File: src/rtl/hazard_pkg.sv
// Shared types and constants for the pipeline hazard controller.
package hazard_pkg;

   typedef enum logic [1:0] {
      FWD_RF = 2'b00,
      FWD_W  = 2'b01,
      FWD_M  = 2'b10
   } fwd_sel_t;

   typedef enum logic [1:0] {
      IDLE   = 2'b00,
      MISS   = 2'b01,
      RESUME = 2'b10
   } miss_state_t;

   localparam int REG_ZERO = 0;

endpackage

File: src/rtl/hazard_unit_if.sv
// Bundle of pipeline-side signals exchanged with the hazard controller.
// The pipeline drives through the master modport; the controller uses slave.
interface hazard_unit_if #(
   parameter int REG_ADDR_WIDTH = 5,
   parameter int COUNT_WIDTH    = 32
);

   logic [REG_ADDR_WIDTH-1:0] Rs1D;
   logic [REG_ADDR_WIDTH-1:0] Rs2D;
   logic [REG_ADDR_WIDTH-1:0] Rs1E;
   logic [REG_ADDR_WIDTH-1:0] Rs2E;
   logic [REG_ADDR_WIDTH-1:0] RdE;
   logic [REG_ADDR_WIDTH-1:0] RdM;
   logic [REG_ADDR_WIDTH-1:0] RdW;
   logic                      RegWriteM;
   logic                      RegWriteW;
   logic                      ResultSrcE0;
   logic                      PCSrcE;
   logic                      MemAccessM;
   logic                      CacheHitM;
   logic                      MemReadyM;

   logic [1:0]                ForwardAE;
   logic [1:0]                ForwardBE;
   logic                      StallF;
   logic                      StallD;
   logic                      StallE;
   logic                      StallM;
   logic                      FlushD;
   logic                      FlushE;
   logic                      FlushW;
   logic [COUNT_WIDTH-1:0]    MissCycles;

   modport master (
      output Rs1D, Rs2D, Rs1E, Rs2E, RdE, RdM, RdW,
      output RegWriteM, RegWriteW, ResultSrcE0, PCSrcE,
      output MemAccessM, CacheHitM, MemReadyM,
      input  ForwardAE, ForwardBE,
      input  StallF, StallD, StallE, StallM,
      input  FlushD, FlushE, FlushW,
      input  MissCycles
   );

   modport slave (
      input  Rs1D, Rs2D, Rs1E, Rs2E, RdE, RdM, RdW,
      input  RegWriteM, RegWriteW, ResultSrcE0, PCSrcE,
      input  MemAccessM, CacheHitM, MemReadyM,
      output ForwardAE, ForwardBE,
      output StallF, StallD, StallE, StallM,
      output FlushD, FlushE, FlushW,
      output MissCycles
   );

endinterface

File: src/rtl/hazard_fwd_sel.sv
// Operand forwarding comparator for one execute-stage source register.
// The memory stage result is newer than writeback, so it wins; x0 is never forwarded.
module hazard_fwd_sel
   import hazard_pkg::*;
#(
   parameter int REG_ADDR_WIDTH = 5
) (
   input  logic [REG_ADDR_WIDTH-1:0] RsE,
   input  logic [REG_ADDR_WIDTH-1:0] RdM,
   input  logic [REG_ADDR_WIDTH-1:0] RdW,
   input  logic                      RegWriteM,
   input  logic                      RegWriteW,
   output fwd_sel_t                  Forward
);

   localparam logic [REG_ADDR_WIDTH-1:0] ZERO_REG = REG_ADDR_WIDTH'(REG_ZERO);

   // Pick the youngest in-flight producer of RsE, falling back to the register file.
   always_comb begin
      Forward = FWD_RF;
      if (RegWriteM && (RdM != ZERO_REG) && (RdM == RsE)) begin
         Forward = FWD_M;
      end else if (RegWriteW && (RdW != ZERO_REG) && (RdW == RsE)) begin
         Forward = FWD_W;
      end
   end

endmodule

File: src/rtl/hazard_unit.sv
// Pipeline hazard controller: operand forwarding, load-use interlock,
// branch flushes and a data-cache miss freeze with a saturating stall counter.
module hazard_unit
   import hazard_pkg::*;
#(
   parameter int REG_ADDR_WIDTH = 5,
   parameter int COUNT_WIDTH    = 32
) (
   input logic          clk,
   input logic          rst,
   hazard_unit_if.slave hz
);

   localparam logic [REG_ADDR_WIDTH-1:0] ZERO_REG = REG_ADDR_WIDTH'(REG_ZERO);

   fwd_sel_t               fwdA;
   fwd_sel_t               fwdB;
   miss_state_t            state;
   miss_state_t            nextState;
   logic                   missStall;
   logic                   lwStall;
   logic                   active;
   logic [COUNT_WIDTH-1:0] missCount;

   hazard_fwd_sel #(.REG_ADDR_WIDTH(REG_ADDR_WIDTH)) fwdSelA (
      .RsE       (hz.Rs1E),
      .RdM       (hz.RdM),
      .RdW       (hz.RdW),
      .RegWriteM (hz.RegWriteM),
      .RegWriteW (hz.RegWriteW),
      .Forward   (fwdA)
   );

   hazard_fwd_sel #(.REG_ADDR_WIDTH(REG_ADDR_WIDTH)) fwdSelB (
      .RsE       (hz.Rs2E),
      .RdM       (hz.RdM),
      .RdW       (hz.RdW),
      .RegWriteM (hz.RegWriteM),
      .RegWriteW (hz.RegWriteW),
      .Forward   (fwdB)
   );

   // While reset is held every control output is forced quiet.
   assign active = !rst;

   // A load in E whose destination feeds the instruction in D must hold D for one cycle.
   always_comb begin
      lwStall = hz.ResultSrcE0 && (hz.RdE != ZERO_REG) &&
                ((hz.RdE == hz.Rs1D) || (hz.RdE == hz.Rs2D));
   end

   // Miss FSM state register; reset abandons any miss in progress.
   always_ff @(posedge clk) begin
      if (rst) begin
         state <= IDLE;
      end else begin
         state <= nextState;
      end
   end

   // Next-state logic: a refill-complete pulse may coincide with the miss detection.
   always_comb begin
      nextState = state;
      case (state)
         IDLE: begin
            if (hz.MemAccessM && !hz.CacheHitM) begin
               nextState = hz.MemReadyM ? RESUME : MISS;
            end
         end
         MISS: begin
            if (hz.MemReadyM) begin
               nextState = RESUME;
            end
         end
         RESUME:  nextState = IDLE;
         default: nextState = IDLE;
      endcase
   end

   // FSM output: stall from the detection cycle through the refill-complete cycle.
   always_comb begin
      missStall = 1'b0;
      case (state)
         IDLE:    missStall = hz.MemAccessM && !hz.CacheHitM;
         MISS:    missStall = 1'b1;
         default: missStall = 1'b0;
      endcase
   end

   // Saturating count of miss-stall cycles for performance monitoring.
   always_ff @(posedge clk) begin
      if (rst) begin
         missCount <= '0;
      end else if (missStall && (missCount != {COUNT_WIDTH{1'b1}})) begin
         missCount <= missCount + COUNT_WIDTH'(1);
      end
   end

   // A miss freezes the whole pipeline, so branch and load-use flushes wait until it clears.
   always_comb begin
      hz.ForwardAE = active ? fwdA : FWD_RF;
      hz.ForwardBE = active ? fwdB : FWD_RF;
      hz.StallF    = active && (lwStall || missStall);
      hz.StallD    = active && (lwStall || missStall);
      hz.StallE    = active && missStall;
      hz.StallM    = active && missStall;
      hz.FlushW    = active && missStall;
      hz.FlushD    = active && hz.PCSrcE && !missStall;
      hz.FlushE    = active && (lwStall || hz.PCSrcE) && !missStall;
   end

   assign hz.MissCycles = missCount;

endmodule

File: src/flat_wrapper.sv
// flat-port wrapper written by rule: the top's interface ports become plain ports
module hazard_unit_flat import hazard_pkg::*;
#(
   parameter int REG_ADDR_WIDTH = 5,
   parameter int COUNT_WIDTH    = 32
)
  (clk, rst, hz_Rs1D, hz_Rs2D, hz_Rs1E, hz_Rs2E, hz_RdE, hz_RdM, hz_RdW, hz_RegWriteM, hz_RegWriteW, hz_ResultSrcE0, hz_PCSrcE, hz_MemAccessM, hz_CacheHitM, hz_MemReadyM, hz_ForwardAE, hz_ForwardBE, hz_StallF, hz_StallD, hz_StallE, hz_StallM, hz_FlushD, hz_FlushE, hz_FlushW, hz_MissCycles);
  hazard_unit_if #(.REG_ADDR_WIDTH(REG_ADDR_WIDTH), .COUNT_WIDTH(COUNT_WIDTH)) hz_i ();
  input logic clk;
  input logic rst;
  input wire logic [$bits(hz_i.Rs1D)-1:0] hz_Rs1D;
  input wire logic [$bits(hz_i.Rs2D)-1:0] hz_Rs2D;
  input wire logic [$bits(hz_i.Rs1E)-1:0] hz_Rs1E;
  input wire logic [$bits(hz_i.Rs2E)-1:0] hz_Rs2E;
  input wire logic [$bits(hz_i.RdE)-1:0] hz_RdE;
  input wire logic [$bits(hz_i.RdM)-1:0] hz_RdM;
  input wire logic [$bits(hz_i.RdW)-1:0] hz_RdW;
  input wire logic [$bits(hz_i.RegWriteM)-1:0] hz_RegWriteM;
  input wire logic [$bits(hz_i.RegWriteW)-1:0] hz_RegWriteW;
  input wire logic [$bits(hz_i.ResultSrcE0)-1:0] hz_ResultSrcE0;
  input wire logic [$bits(hz_i.PCSrcE)-1:0] hz_PCSrcE;
  input wire logic [$bits(hz_i.MemAccessM)-1:0] hz_MemAccessM;
  input wire logic [$bits(hz_i.CacheHitM)-1:0] hz_CacheHitM;
  input wire logic [$bits(hz_i.MemReadyM)-1:0] hz_MemReadyM;
  output wire logic [$bits(hz_i.ForwardAE)-1:0] hz_ForwardAE;
  output wire logic [$bits(hz_i.ForwardBE)-1:0] hz_ForwardBE;
  output wire logic [$bits(hz_i.StallF)-1:0] hz_StallF;
  output wire logic [$bits(hz_i.StallD)-1:0] hz_StallD;
  output wire logic [$bits(hz_i.StallE)-1:0] hz_StallE;
  output wire logic [$bits(hz_i.StallM)-1:0] hz_StallM;
  output wire logic [$bits(hz_i.FlushD)-1:0] hz_FlushD;
  output wire logic [$bits(hz_i.FlushE)-1:0] hz_FlushE;
  output wire logic [$bits(hz_i.FlushW)-1:0] hz_FlushW;
  output wire logic [$bits(hz_i.MissCycles)-1:0] hz_MissCycles;
  assign hz_i.Rs1D = hz_Rs1D;
  assign hz_i.Rs2D = hz_Rs2D;
  assign hz_i.Rs1E = hz_Rs1E;
  assign hz_i.Rs2E = hz_Rs2E;
  assign hz_i.RdE = hz_RdE;
  assign hz_i.RdM = hz_RdM;
  assign hz_i.RdW = hz_RdW;
  assign hz_i.RegWriteM = hz_RegWriteM;
  assign hz_i.RegWriteW = hz_RegWriteW;
  assign hz_i.ResultSrcE0 = hz_ResultSrcE0;
  assign hz_i.PCSrcE = hz_PCSrcE;
  assign hz_i.MemAccessM = hz_MemAccessM;
  assign hz_i.CacheHitM = hz_CacheHitM;
  assign hz_i.MemReadyM = hz_MemReadyM;
  assign hz_ForwardAE = hz_i.ForwardAE;
  assign hz_ForwardBE = hz_i.ForwardBE;
  assign hz_StallF = hz_i.StallF;
  assign hz_StallD = hz_i.StallD;
  assign hz_StallE = hz_i.StallE;
  assign hz_StallM = hz_i.StallM;
  assign hz_FlushD = hz_i.FlushD;
  assign hz_FlushE = hz_i.FlushE;
  assign hz_FlushW = hz_i.FlushW;
  assign hz_MissCycles = hz_i.MissCycles;
  hazard_unit #(.REG_ADDR_WIDTH(REG_ADDR_WIDTH), .COUNT_WIDTH(COUNT_WIDTH)) u_core (.clk(clk), .rst(rst), .hz(hz_i));
endmodule
File: config.mk
export PLATFORM = ihp-sg13g2
export DESIGN_NAME = hazard_unit_flat
export DESIGN_NICKNAME = d
export VERILOG_FILES = /design/src/rtl/hazard_pkg.sv /design/src/rtl/hazard_unit_if.sv /design/src/rtl/hazard_fwd_sel.sv /design/src/rtl/hazard_unit.sv /design/src/flat_wrapper.sv
export SDC_FILE = /design/constraint.sdc
export NUM_CORES = 1
export LEC_CHECK = 0
export BUFFER_PORTS_ARGS = -buffer_cell sg13g2_buf_2
export CORE_AREA = 20 20 120 123
export CTS_BUF_LIST = sg13g2_buf_4
export CTS_CLUSTER_SIZE = 4
export DETAILED_ROUTE_END_ITERATION = 16
export DIE_AREA = 0 0 140 143
export PLACE_DENSITY = 0.82
export SLEW_MARGIN = 20
export SYNTH_ARGS = -nofsm -noshare
export SYNTH_HDL_FRONTEND = slang
export SYNTH_SLANG_ARGS = --single-unit
File: constraint.sdc
create_clock -name clk -period 1.6 [get_ports clk]
set_input_delay 0.08 -clock clk [delete_from_list [all_inputs] [get_ports clk]]
set_output_delay 0.08 -clock clk [all_outputs]
set_load 0.1 [all_outputs]
Word-level counts from Yosys, hierarchy flattened
Index checks and enable logic that the tools add are counted.
{ "word_totals": {"register_bits": 34, "in_bits": 44, "out_inout_bits": 43} }
{ "classes": {"addsub": 1, "n_eq_ne": 10, "muxes": 11, "n_reduce_logical": 27} }
{ "ops": {"columns": ["op", "count"], "rows": [
  ["adder 32 x 1 -> 32 bit, second input constant", 1],
  ["!= test 32 bit, second input constant", 1],
  ["== test 5 bit", 6],
  ["logical AND 1 bit", 16],
  ["nonzero test 5 bit", 3],
  ["2-to-1 mux 2 bit", 7],
  ["case mux 2 bit (2 select lines)", 1],
  ["zero test 1 bit", 3],
  ["logical OR 1 bit", 3],
  ["== test 2 x 1 -> 1 bit, second input constant", 1],
  ["zero test 2 bit", 1],
  ["2-to-1 mux 1 bit", 2],
  ["!= test 2 x 1 -> 1 bit, second input constant", 1],
  ["!= test 2 bit, second input constant", 1],
  ["case mux 1 bit (2 select lines)", 1],
  ["AND reduction 2 bit", 1]
]} }

Logic depth before layout (Yosys ltp)
Gate-level depths: netlist of the first run.
{ "depth": {"ltp_word": 6, "depth_mapped": 8} }

Cells and area by module
A second synthesis of the first run with hierarchy kept.
{ "hier_totals": {"hier_cells": 287, "area_unflattened_um2": 4374.5} }
{ "modules_own_cells": {"columns": ["mod", "n_inst", "cells_per_inst", "area_each_um2"], "rows": [
  ["hazard_unit", 1, 247, 3859.2],
  ["hazard_fwd_sel", 2, 20, 257.6]
]} }

Worst setup path before layout of the first run
OpenSTA, ideal clock, no wires.
{ "synth_path": {"path_kind": "register to output", "start": "register u_core.state[0]", "end": "output port hz_FlushE", "arrival_ns": 1.898, "required_time_ns": 1.520, "slack_ns": -0.378, "stages_incl_launch_ff": 6, "cell_sequence": "dfrbpq_1 -> inv_1 -> a21oi_2 -> buf_4 -> nor3_1 -> or2_1"} }
{ "synth_via": {"elab_chain_cells": 4, "word_cells_on_any_way": 5} }
{ "synth_lines": {"columns": ["item", "line", "source"], "rows": [
  ["start, declared", "hazard_unit.sv:18", "miss_state_t state;"],
  ["start signal, assigned", "hazard_unit.sv:57", "state <= nextState;"],
  ["== test 2 x 1 -> 1 bit or zero test 2 bit (tied branches)", "hazard_unit.sv:83", "case (state)"],
  ["case mux 1 bit (2 select lines) *", "hazard_unit.sv:83", null],
  ["zero test 1 bit *", "hazard_unit.sv:109", "hz.FlushE = active && (lwStall || hz.PCSrcE) && !missStall;"],
  ["logical AND 1 bit *", "hazard_unit.sv:109", null],
  ["end, declared", "flat_wrapper.sv:32", "output wire logic [$bits(hz_i.FlushE)-1:0] hz_FlushE;"]
]} }
Mark *: on every way between the ends. The rest lies on a longest branch, timed or not.

Worst setup path in the final report of the first run
{ "layout_path": {"start": "register u_core.missCount[12] (netlist: u_core.hz.MissCycles[12])", "end": "register u_core.missCount[22] (netlist: u_core.hz.MissCycles[22])"} }
{ "layout_via": {"elab_chain_cells": 2, "word_cells_on_any_way": 3} }
{ "layout_lines": {"columns": ["item", "line", "source"], "rows": [
  ["start, declared", "hazard_unit.sv:23", "logic [COUNT_WIDTH-1:0] missCount;"],
  ["start signal, assigned", "hazard_unit.sv:95", "missCount <= missCount + COUNT_WIDTH'(1);"],
  ["parallel branches: the longest is 2 deep, another holds adder 32 x 1 -> 32 bit", null, null]
]} }
Parallel ways; which one is timed is not known.
A chain may end at the register's enable or synchronous reset.

==> summary.md, run 1 <==
| Metric | Value |
|---|---|
| Status | finished, final reports clean |
| Sequential share of the synthesized area | 0.383 |
| Yosys reg bits | 34 |
| Worst Path Buf+Inv | 0 |
| Root Buffer | buf_4 |
| Critical Path AT | 1.56 ns |
| RSZ-0062 raised after global routing | no |
| Buffers on Ports | 86 |
| Overall power | 1.79 mW |
| Fmax | 686 MHz |
| CTS buffer count | 9 |
| Reg2reg path depth | 5 |
| Mapped Area | between 4000 and 5000 µm² |
| Metal3 wire length | 4130 µm |
| Die Area | around 20000 µm² |
| Count leader, synth | dfrbpq_1 |
| PD cells | 325 nW/µm² |
| CP max stage cell | nand3_1 |
| Logic pwr share | 0.117 |
| Busiest grt layer | Metal2 |
| GRT overflow | 0 |
| Pins Over Slew Limit | 0 |
| Dominant cells by area after synthesis | dfrbpq_1 (38%), xor2_1 (8.0%), mux2_1 (5.0%) |
| TritonCTS clock tree | built |
| DR vias/cell | 5.64 |
| GR Util Metal2 | 0.163 |
| Synth Warn # | 1 |
| Max Buffers Root-to-Sink | 2 |
| Final critical-path share of the clock period | 0.911 |
| Routed WL | 9380 µm |
| Hold path endpoint | u_core.hz.MissCycles[12] |
| Post-synth top area share | 0.383 |
| Metal3 Usage GRT | 0.100 |
| Area grow syn2layout | 26.4% |
| Wire length per cell | about 23 µm |
| Via count | 2317 |
| Seq pwr share | 0.647 |
| Setup bufs post-CTS | 0 |
| Pins over their fanout limit | 0 |
| Hold slack final | 0.226 ns |
| Core area | 9810 µm² |
| Internal power | roughly 1.4 mW |
| First-pass detailed-route iteration total | 4 |
| Dpl hpwl | 7710 µm |
| Hold Path Stages | 3 |
| Metal4 routed WL | around 160 µm |
| Setup violators final | 0 |
| Die Span X | 140 µm |
| Max_slew headroom | 0.873 |
| Clock sink count | 34 |
| First-pass GRT wire length | approximately 14000 µm |
| Synth Instances | 278 |
| GR Layer Usage Metal4 | 0 |
| Die Height | 143 µm |
| Worst path required time | 1.71 ns |
| CP cell instances | and4_1 -> and4_1 -> nand3_1 -> nor4_1 -> mux2_1 |
| Top cells by count, synth | dfrbpq_1 (34), xor2_1 (24), nor2_1 (21) |
| Worst Max-Slew Pin Slew | 0.318 ns |
| Net Switching | approximately 340 µW |
| Worst flop-to-flop path endpoint | u_core.hz.MissCycles[22] |
| N_diodes | 0 |
| Min-Delay Path Class | in2reg |
| Setup_tns | 0 ns |
| CP most frequent cell | and4_1 |
| Unique masters post-synth | 34 |
| Critical Path Max Stage Delay | 0.26 ns |
| Reg2reg start | u_core.hz.MissCycles[12] |
| Drt drc | 0 |
| Fin crit period | between 1 and 1.5 ns |
| Clock Latency Late Sink | 0.22 ns |
| Peak supply drop | 2340 µV |
| Dpl cell area | 5320 µm² |
| Clock-pin transition on the worst setup and hold timing paths | 0.04 ns |
| Initial core utilization | 0.443 |
| Final Skew | 0.00337 ns |
| Share of cells above drive strength 1 | 0.294 |
| ANT nets after route | 0 |
| Initial DRC Count | 126 |
| Post-Synthesis Mean Instance Area | 15.7 µm² |
| Sw Ratio | 0.189 |
| WL Metal2 | 5080 µm |
| CP max FO | 7 |
| Static Leak | 296 nW |
| Vias in the first global route | 2295 |
| # rows | 26 |
| Crit path kind | reg2reg |
| # IOs | 87 |
| Total track usage | 0.0637 |
| H-tree levels | 3 |
| Final number of hold-violating endpoints | 0 |
| Part of the power in the clock network | 0.236 |
| GP Congestion | 0.597 |
| Tap Count | 0 |
| Crit end category | register |
| Nets | 451 |
| R2R Setup Slk | 0.14 ns |
| Area leader, netlist | dfrbpq_1 |
| Min-delay src | rst |
| Largest net degree at the start of global routing | 9 |
| Crit path max-delay family | simple AND/OR/NAND/NOR gates |
| Max Cap Violations | 0 |
| Antenna violations before repair | 0 |
| Main synth FF type | dfrbpq_1 |
| Finished layout cell area | 5500 µm² |
| Critical Path Source Type | register |
## area by class of cell
class	count	area, µm²
fillers	549	4310
flip-flops and latches	34	1670
tie cells	34	247
repair buffers	102	905
multi-input cells	217	2470
clock inverters	6	32.7
inverters	9	49.0
clock buffers	9	131
## registers in the layout (all words and copies together) (netlist names)
name and cells:
u_core.hz.MissCycles 32, u_core.state 2
## cell usage in the layout, fill, tap and decap left out, types with 5 or more instances in the layout
| master | instances |
|---|---|
| buf_4 | 9 |
| nor4_1 | 8 |
| nor2b_1 | 15 |
| and4_1 | 6 |
| a21oi_2 | 6 |
| nand2_1 | 8 |
| nand3_1 | 14 |
| nand4_1 | 10 |
| xnor2_1 | 6 |
| and2_1 | 6 |
| mux2_1 | 12 |
| xor2_1 | 24 |
| tiehi | 34 |
| dfrbpq_1 | 31 |
| inv_1 | 15 |
| nor2_1 | 20 |
| buf_2 | 86 |
| nor3_1 | 16 |
| a21oi_1 | 13 |
| or3_1 | 7 |
| or3_2 | 5 |
| or4_1 | 5 |
| buf_1 | 15 |
| o21ai_1 | 19 |
## logic make-up after synthesis
group,synth area share
multiplexers,0.0500
XOR/XNOR,0.100
other,0.00167
AO/OA/AOI/OAI,0.0922
buffers and inverters,0.0571
flip-flops,0.383
AND/OR/NAND/NOR,0.316
## how the worst max path moves through the flow
stage / start / to / slack [ns] / cells after the start
finish: u_core.hz.MissCycles[12] / u_core.hz.MissCycles[22] / 0.14 / 5
global route: u_core.hz.MissCycles[12] / u_core.hz.MissCycles[21] / 0.06 / 5
CTS: u_core.hz.MissCycles[29] / u_core.hz.MissCycles[1] / 0.16 / 5
detailed placement: u_core.hz.MissCycles[12] / u_core.hz.MissCycles[22] / 0.19 / 5
global placement: u_core.hz.MissCycles[11] / u_core.hz.MissCycles[22] / 0.23 / 5
floorplan: u_core.hz.MissCycles[11] / u_core.hz.MissCycles[22] / 0.01 / 6
## repair_timing
action / CTS / global route
resized for setup: 0 / 0
hold buffers: 1 / 0
endpoints found under the hold margin: 1 / 0
setup endpoints to repair: 0 / 0
## metrics by stage
step | utilization | instances | setup slack [ns]
6_report | 0.561 | 411 | 0.143
5_1_grt | 0.561 | 411 | 0.0647
4_1_cts | 0.561 | 411 | 0.165
3_5_place_dp | 0.542 | 395 | 0.187
3_3_place_gp | 0.542 | 395 | 0.230
2_1_floorplan | - | 311 | 0.0106
## worst register-to-register path, stage delays in order (launching register included)
cell      delay [ns]
dfrbpq_1        0.24
and4_1          0.23
and4_1          0.21
nand3_1         0.26
nor4_1          0.21
mux2_1          0.20
## power by group through the flow
stage | Clock, mW | Sequential (mW) | Combinational, mW
floorplan | 0 | 1.18 | 0.126
global placement | 0 | 1.17 | 0.202
detailed placement | 0 | 1.17 | 0.207
CTS | 0.434 | 1.16 | 0.209
global route | 0.464 | 1.16 | 0.226
finish | 0.421 | 1.16 | 0.209
## metal layers
metal / vias up / share of wire
Metal2: 1042 / 0.54
Metal4: 0 / 0.017
Metal5: - / 0
Metal3: 33 / 0.44
Metal1: 1242 / -
Note: power is estimated with default switching activity, not from simulation.
==> run 2: changes to the inputs <==
ABC_AREA = 1   (was unset)
PLACE_DENSITY = 0.85   (was 0.82)
clock period = 1.24 ns   (was 1.6 ns; I/O delays follow)
==> run 2 against run 1 <==
  * The run now ends with setup timing unresolved
  * Hold slack got worse by 0.20 ns
  * Cell count increased by 37%
  * Die area unchanged
==> summary.md, run 2 <==
| Metric | Value |
|---|---|
| Status | finished with violations |
| Failing checks | setup timing |
| Max Cap Violations | 0 (unchanged) |
| Tap Count | 0 (unchanged) |
| GP Congestion | 0.612 (+2.6%) |
| Compound-Gate Fraction of Synth Area | 0.0792 (-0.0129) |
| CTS buffer count | 9 (unchanged) |
| Die Area | 20000 µm² (unchanged) |
| Post-synthesis simple-gate area fraction | 0.329 (+0.0132) |
| # rows | 26 (unchanged) |
| Commonest non-fill, non-tap cell in the layout | buf_1 |
| GR Util Metal2 | 0.211 (+0.0481) |
| Worst path required time | 1.34 ns (-0.37 ns) |
| Worst Max-Slew Pin Slew | 0.261 ns (-0.0564 ns) |
| Clock Latency Late Sink | 0.23 ns (about the same) |
| Clock sink count | 34 (unchanged) |
| Metal3 Usage GRT | 0.129 (+0.0285) |
| Max Buffers Root-to-Sink | 2 (unchanged) |
| Crit path kind | reg2reg |
| Multiplexer area fraction after synthesis | 0 (-0.0500) |
| R2R Setup Slk | -0.95 ns (-1.10 ns) |
| DR vias/cell | 5.31 (-5.8%) |
| Synth Instances | 322 (+16%) |
| Non-Filler Instances | 562 (+37%) |
| Pins Over Slew Limit | 0 (unchanged) |
| First-pass GRT wire length | 18600 µm (+32%) |
| Pre-CTS setup slack | -0.824 ns (-1.01 ns) |
| Nets | 602 (+33%) |
| Setup violators final | 32 (+32) |
| Top cells by count, synth | nand2_1 (45), inv_1 (39), dfrbpq_1 (34) |
| # IOs | 87 (unchanged) |
| Final Skew | 0.00483 ns (+0.00145 ns) |
| ANT nets after route | 0 (unchanged) |
| Area leader, netlist | dfrbpq_1 |
| Unique masters post-synth | 26 (-24%) |
| Sequential share of the synthesized area | 0.379 (-0.00395) |
| CP max FO | 7 (unchanged) |
| Dominant cells by area after synthesis | dfrbpq_1 (38%), xnor2_1 (8.3%), nand2_1 (7.4%) |
| Die Span X | 140 µm (unchanged) |
| Crit end category | register |
| Wire length per cell | 22.7 µm (-0.66%) |
| Dpl hpwl | 9200 µm (+19%) |
| Via count | 2985 (+29%) |
| GR Layer Usage Metal4 | 0.00793 (+0.00793) |
| Fin crit period | 2.19 ns (+0.737 ns) |
| Critical Path AT | 2.30 ns (+0.74 ns) |
| Largest family of logic cells by synthesized area | simple AND/OR/NAND/NOR gates |
| N_diodes | 0 (unchanged) |
| XOR/XNOR share of the synthesized area | 0.125 (+0.0254) |
| Fmax | 456 MHz (-34%) |
| Root Buffer | buf_4 |
| Synth Warn # | 1 (unchanged) |
| Count leader, synth | nand2_1 |
| Peak supply drop | 4370 µV (+86%) |
| RSZ-0062 raised after global routing | yes |
| Mapped Area | 4400 µm² (+1.0%) |
| Post-Synthesis Mean Instance Area | 13.7 µm² (-13%) |
| Initial DRC Count | 221 (+75%) |
| Antenna violations before repair | 0 (unchanged) |
| Share of cells above drive strength 1 | 0.363 (+0.0686) |
| Area grow syn2layout | 54.2% |
| GRT overflow | 0 (unchanged) |
| Min-Delay Path Class | in2reg |
| TritonCTS clock tree | built |
| Max_slew headroom | 0.896 (+0.0225) |
| Core area | 9810 µm² (unchanged) |
| Most frequent cells in the layout | buf_1 (100), buf_2 (91), inv_1 (44) |
| Buffers on Ports | 86 (unchanged) |
| Max FFs per register | 32 (unchanged) |
| Critical Path Source Type | register |
| Busiest grt layer | Metal2 |
| Main synth FF type | dfrbpq_1 |
| Yosys reg bits | 34 (unchanged) |
| Final number of hold-violating endpoints | 0 (unchanged) |
| Die Height | 143 µm (unchanged) |
| Cell count after placement | 503 (+27%) |
| Post-synth top area share | 0.379 (-0.00395) |
| Routed WL | 12700 µm (+36%) |
| PD cells | 361 nW/µm² (+11%) |
| First-pass detailed-route iteration total | 4 (unchanged) |
| Drt drc | 0 (unchanged) |
| H-tree levels | 3 (unchanged) |
| Largest net degree at the start of global routing | 9 (unchanged) |
| Clock-pin transition on the worst setup and hold timing paths | 0.04 ns (about the same) |
| Total track usage | 0.0839 (+0.0202) |
| Post-route setup slack | -0.954 ns (-1.10 ns) |
| Pins over their fanout limit | 0 (unchanged) |
| Static Leak | 237 nW (-20%) |
| Initial core utilization | 0.448 (+0.00462) |
| Final critical-path share of the clock period | 1.77 (+0.858) |
| Vias in the first global route | 2955 (+29%) |
==> run 2: kinds of logic (layout without fill, tap and decap cells) <==
group / after synthesis / in the layout
AND/OR/NAND/NOR: 162 / 162
other: 1 / 34
flip-flops: 34 / 34
buffers and inverters: 54 / 261
AO/OA/AOI/OAI: 33 / 33
XOR/XNOR: 38 / 38
==> run 2: metal layers <==
layer | up-vias | wire length (µm)
Metal3 | 164 | 5400
Metal5 | - | 0
Metal1 | 1509 | -
Metal2 | 1312 | 6170
Metal4 | 0 | 1170
==> run 2: critical path, stage by stage, from the launching register on <==
cell and delay (ns):
dfrbpq_2 0.20, nand3_1 0.11, nor3_2 0.10, nand4_1 0.16
nor3_2 0.13, nand4_1 0.20, nor3_2 0.15, nand4_1 0.15
buf_2 0.11, nor3_2 0.10, nand4_1 0.16, buf_2 0.15
buf_8 0.10, nand2_2 0.05, buf_1 0.08, nand2_2 0.05
a21oi_2 0.06
==> run 2: report_power, final <==
group	internal (mW)	total (mW)	switching, mW
sequential	1.50	1.50	0.00423
combinational	0.139	0.381	0.242
clock	0.280	0.563	0.283
total	1.92	2.45	0.529
==> run 2: path summary, 6_finish.rpt <==
path / start / endpoint / cells past startpoint
setup reg to reg: u_core.hz.MissCycles[0] / u_core.hz.MissCycles[23] / 16
setup / recovery: u_core.hz.MissCycles[0] / u_core.hz.MissCycles[23] / 16
hold reg to reg: u_core.hz.MissCycles[30] / u_core.hz.MissCycles[30] / 2
hold / removal: rst / u_core.hz.MissCycles[12] / 2
==> run 2: timing repair <==
action / in CTS / in global routing
endpoints found under the hold margin: 2 / 0
setup buffers: 34 / 13
endpoints found under the setup margin: 32 / 36
pin swaps: 14 / 14
resized for setup: 36 / 32
hold buffers: 1 / 0
==> run 2: area by class of cell <==
| class | count | area [µm²] |
|---|---|---|
| Inverter | 39 | 214 |
| Clock buffer | 9 | 131 |
| Tie cell | 34 | 247 |
| Clock inverter | 6 | 32.7 |
| Sequential cell | 34 | 1680 |
| Fill cell | 463 | 3030 |
| Timing Repair Buffer | 207 | 1890 |
| Multi-Input combinational cell | 233 | 2580 |
==> run 2: per-stage QoR <==
| stage | util | total power [mW] | setup TNS [ns] | hold slack, ns | area, µm² |
|---|---|---|---|---|---|
| 5_1_grt | 0.691 | 2.53 | -34.95 | 0.00913 | 6780 |
| 6_report | 0.691 | 2.45 | -28.54 | 0.0228 | 6780 |
| 4_1_cts | 0.665 | 2.43 | -23.87 | 0.0178 | 6530 |
| 2_1_floorplan | - | 1.75 | -28.92 | 0.120 | 4740 |
| 3_3_place_gp | 0.604 | 1.86 | -19.27 | 0.189 | 5930 |
| 3_5_place_dp | 0.604 | 1.87 | -25.31 | 0.197 | 5930 |
==> run 3: changes to the inputs <==
==> constraint.sdc (replaced) <==
create_clock -name clk -period 1.24 [get_ports clk]
set_input_delay 0.248 -clock clk [delete_from_list [all_inputs] [get_ports clk]]
set_output_delay 0.248 -clock clk [all_outputs]
set_load 0.1 [all_outputs]
==> run 3 against run 2 <==
  * The run still ends with setup timing unresolved
  * Non-clock buffer count is 76 higher
  * Clock power is 4.8% higher
  * Via count is 25% higher
  * Sequential cell count stayed put
  * Power is 7.4% higher
  * Critical path type unchanged
  * Largest power group unchanged
==> summary.md, run 3 (same netlist as run 2, synthesis figures left out) <==
| Metric | Value |
|---|---|
| Initial DRC Count | 342 (+55%) |
| R2R Setup Slk | -1.15 ns (-0.19 ns) |
| Largest net degree at the start of global routing | 9 (unchanged) |
| PD cells | 323 nW/µm² (-11%) |
| Crit path kind | reg2reg |
| Clock-pin transition on the worst setup and hold timing paths | 0.05 ns (about the same) |
| Die Span X | 140 µm (unchanged) |
| Fmax | 419 MHz (-8.0%) |
| Hold Path Stages | 2 (unchanged) |
| Post-route setup slack | -1.15 ns (-0.192 ns) |
| Static Leak | 195 nW (-18%) |
| Critical Path AT | 2.49 ns (+0.19 ns) |
| Reg2reg start | u_core.hz.MissCycles[2] |
| Failing checks | setup timing |
| Fin crit period | 2.39 ns (+0.192 ns) |
| ANT nets after route | 0 (unchanged) |
| Min-Delay Path Class | in2reg |
| Clock sink count | 34 (unchanged) |
| RSZ-0062 raised after global routing | yes |
| Final core utilization | 0.830 (+0.139) |
| Drt drc | 0 (unchanged) |
| Peak supply drop | 4020 µV (-7.9%) |
| Pins Over Slew Limit | 0 (unchanged) |
| H-tree levels | 3 (unchanged) |
| Max Buffers Root-to-Sink | 2 (unchanged) |
| Critical Path Source Type | register |
| Hold buffer count at CTS | 0 (-1) |
| Most frequent cells in the layout | buf_1 (168), buf_2 (75), inv_1 (42) |
| CTS buffer count | 9 (unchanged) |
| Share of cells above drive strength 1 | 0.360 (-0.00305) |
| DR vias/cell | 5.83 (+9.8%) |
| N_diodes | 0 (unchanged) |
| First-pass GRT wire length | 23900 µm (+28%) |
| CP max FO | 7 (unchanged) |
| Worst Max-Slew Pin Slew | 0.289 ns (+0.0276 ns) |
| Final critical-path share of the clock period | 1.92 (+0.155) |
| Pins over their fanout limit | 0 (unchanged) |
| Die Height | 143 µm (unchanged) |
| Max FFs per register | 32 (unchanged) |
| Antenna violations before repair | 0 (unchanged) |
| Final Skew | 0.0126 ns (+0.00779 ns) |
| First-pass detailed-route iteration total | 6 (+2) |
| Min-delay src | hz_MemReadyM |
| Routed WL | 18000 µm (+41%) |
| Final number of hold-violating endpoints | 0 (unchanged) |
| Overall power | 2.63 mW (+7.4%) |
| Root Buffer | buf_4 |
| Worst setup path startpoint | u_core.hz.MissCycles[2] |
| Vias in the first global route | 3536 (+20%) |
| Total track usage | 0.109 (+0.0256) |
| Setup violators final | 39 (+22%) |
| Status | finished with violations |
| Hold path endpoint | u_core.state[0] |
| TritonCTS clock tree | built |
| Tap Count | 0 (unchanged) |
| Worst flop-to-flop path endpoint | u_core.hz.MissCycles[10] |
| Area grow syn2layout | 85.3% |
| GP Congestion | 0.615 (+0.47%) |
| Commonest non-fill, non-tap cell in the layout | buf_1 |
| Max_slew headroom | 0.885 (-0.0110) |
| GRT overflow | 0 (unchanged) |
| # IOs | 87 (unchanged) |
| Initial core utilization | 0.448 (unchanged) |
| Die Area | 20000 µm² (unchanged) |
| Clock Latency Late Sink | 0.24 ns (about the same) |
| Dpl hpwl | 9560 µm (+4.0%) |
| Core area | 9810 µm² (unchanged) |
| # rows | 26 (unchanged) |
| Nets | 678 (+13%) |
| Crit end category | register |
| Worst path required time | 1.34 ns (about the same) |
| Wire length per cell | 28.2 µm (+24%) |
| Max Cap Violations | 0 (unchanged) |
| Buffers on Ports | 86 (unchanged) |
| Reg2reg path depth | 15 (-1) |
| Via count | 3726 (+25%) |
==> run 3: layout make-up <==
cell class                 count  area, µm²
timing repair buffer         283       3180
multi-input combinational    233       2660
sequential                    34       1680
fill                         320       1670
tie                           34        247
inverter                      39        220
clock buffer                   9        131
clock inverter                 7       38.1
==> run 3: worst max path at each step <==
stage,slack (ns),depth (start not counted),to
2_1_floorplan,-0.94,14,u_core.hz.MissCycles[10]
3_3_place_gp,-0.73,15,u_core.hz.MissCycles[29]
3_5_place_dp,-0.79,15,u_core.hz.MissCycles[29]
4_1_cts,-0.70,14,u_core.hz.MissCycles[18]
5_1_grt,-1.25,15,u_core.hz.MissCycles[18]
6_report,-1.15,15,u_core.hz.MissCycles[10]
==> run 3: report_power, final <==
part           internal (mW)  total (mW)  switching, mW
logic                  0.253       0.537          0.283
clock network          0.283       0.590          0.307
registers               1.50        1.50        0.00529
==> run 3: stage by stage <==
step | hold slack [ns] | setup TNS, ns | area, µm² | std cells | worst slack, ns
after floorplan | 0.306 | -30.15 | 4800 | 355 | -0.937
after global placement | 0.295 | -19.40 | 6470 | 518 | -0.730
after detailed placement | 0.308 | -24.06 | 6470 | 518 | -0.788
after CTS | 0.131 | -21.42 | 7780 | 628 | -0.699
after global routing | 0.118 | -39.29 | 8150 | 639 | -1.25
final | 0.130 | -35.62 | 8150 | 639 | -1.15
==> run 3: critical path: stages (launching register included) <==
cell and delay, ns:
dfrbpq_2 0.20, nand3_1 0.12, nor3_2 0.13, nand4_1 0.15, buf_2 0.14, nor3_2 0.10, nand4_1 0.22, nor3_2 0.14
nand4_1 0.20, nor3_2 0.14, nand4_1 0.22, buf_4 0.17, nand2_2 0.08, buf_2 0.11, nand2_2 0.06, a21oi_2 0.07
==> run 3: routing by layer <==
layer,share of wire,track usage,vias to the layer above,wire length (µm)
Metal1,-,-,1671,-
Metal2,0.47,0.288,1697,8470
Metal3,0.39,0.154,347,7010
Metal4,0.14,0.0178,11,2480
Metal5,0.0021,0,-,37
==> run 3: what timing repair did <==
| action | in CTS | in global routing |
|---|---|---|
| endpoints found under the setup margin | 39 | 43 |
| endpoints found under the hold margin | 0 | 0 |
| setup buffers | 98 | 17 |
| resized for setup | 61 | 40 |
| pin swaps | 27 | 27 |
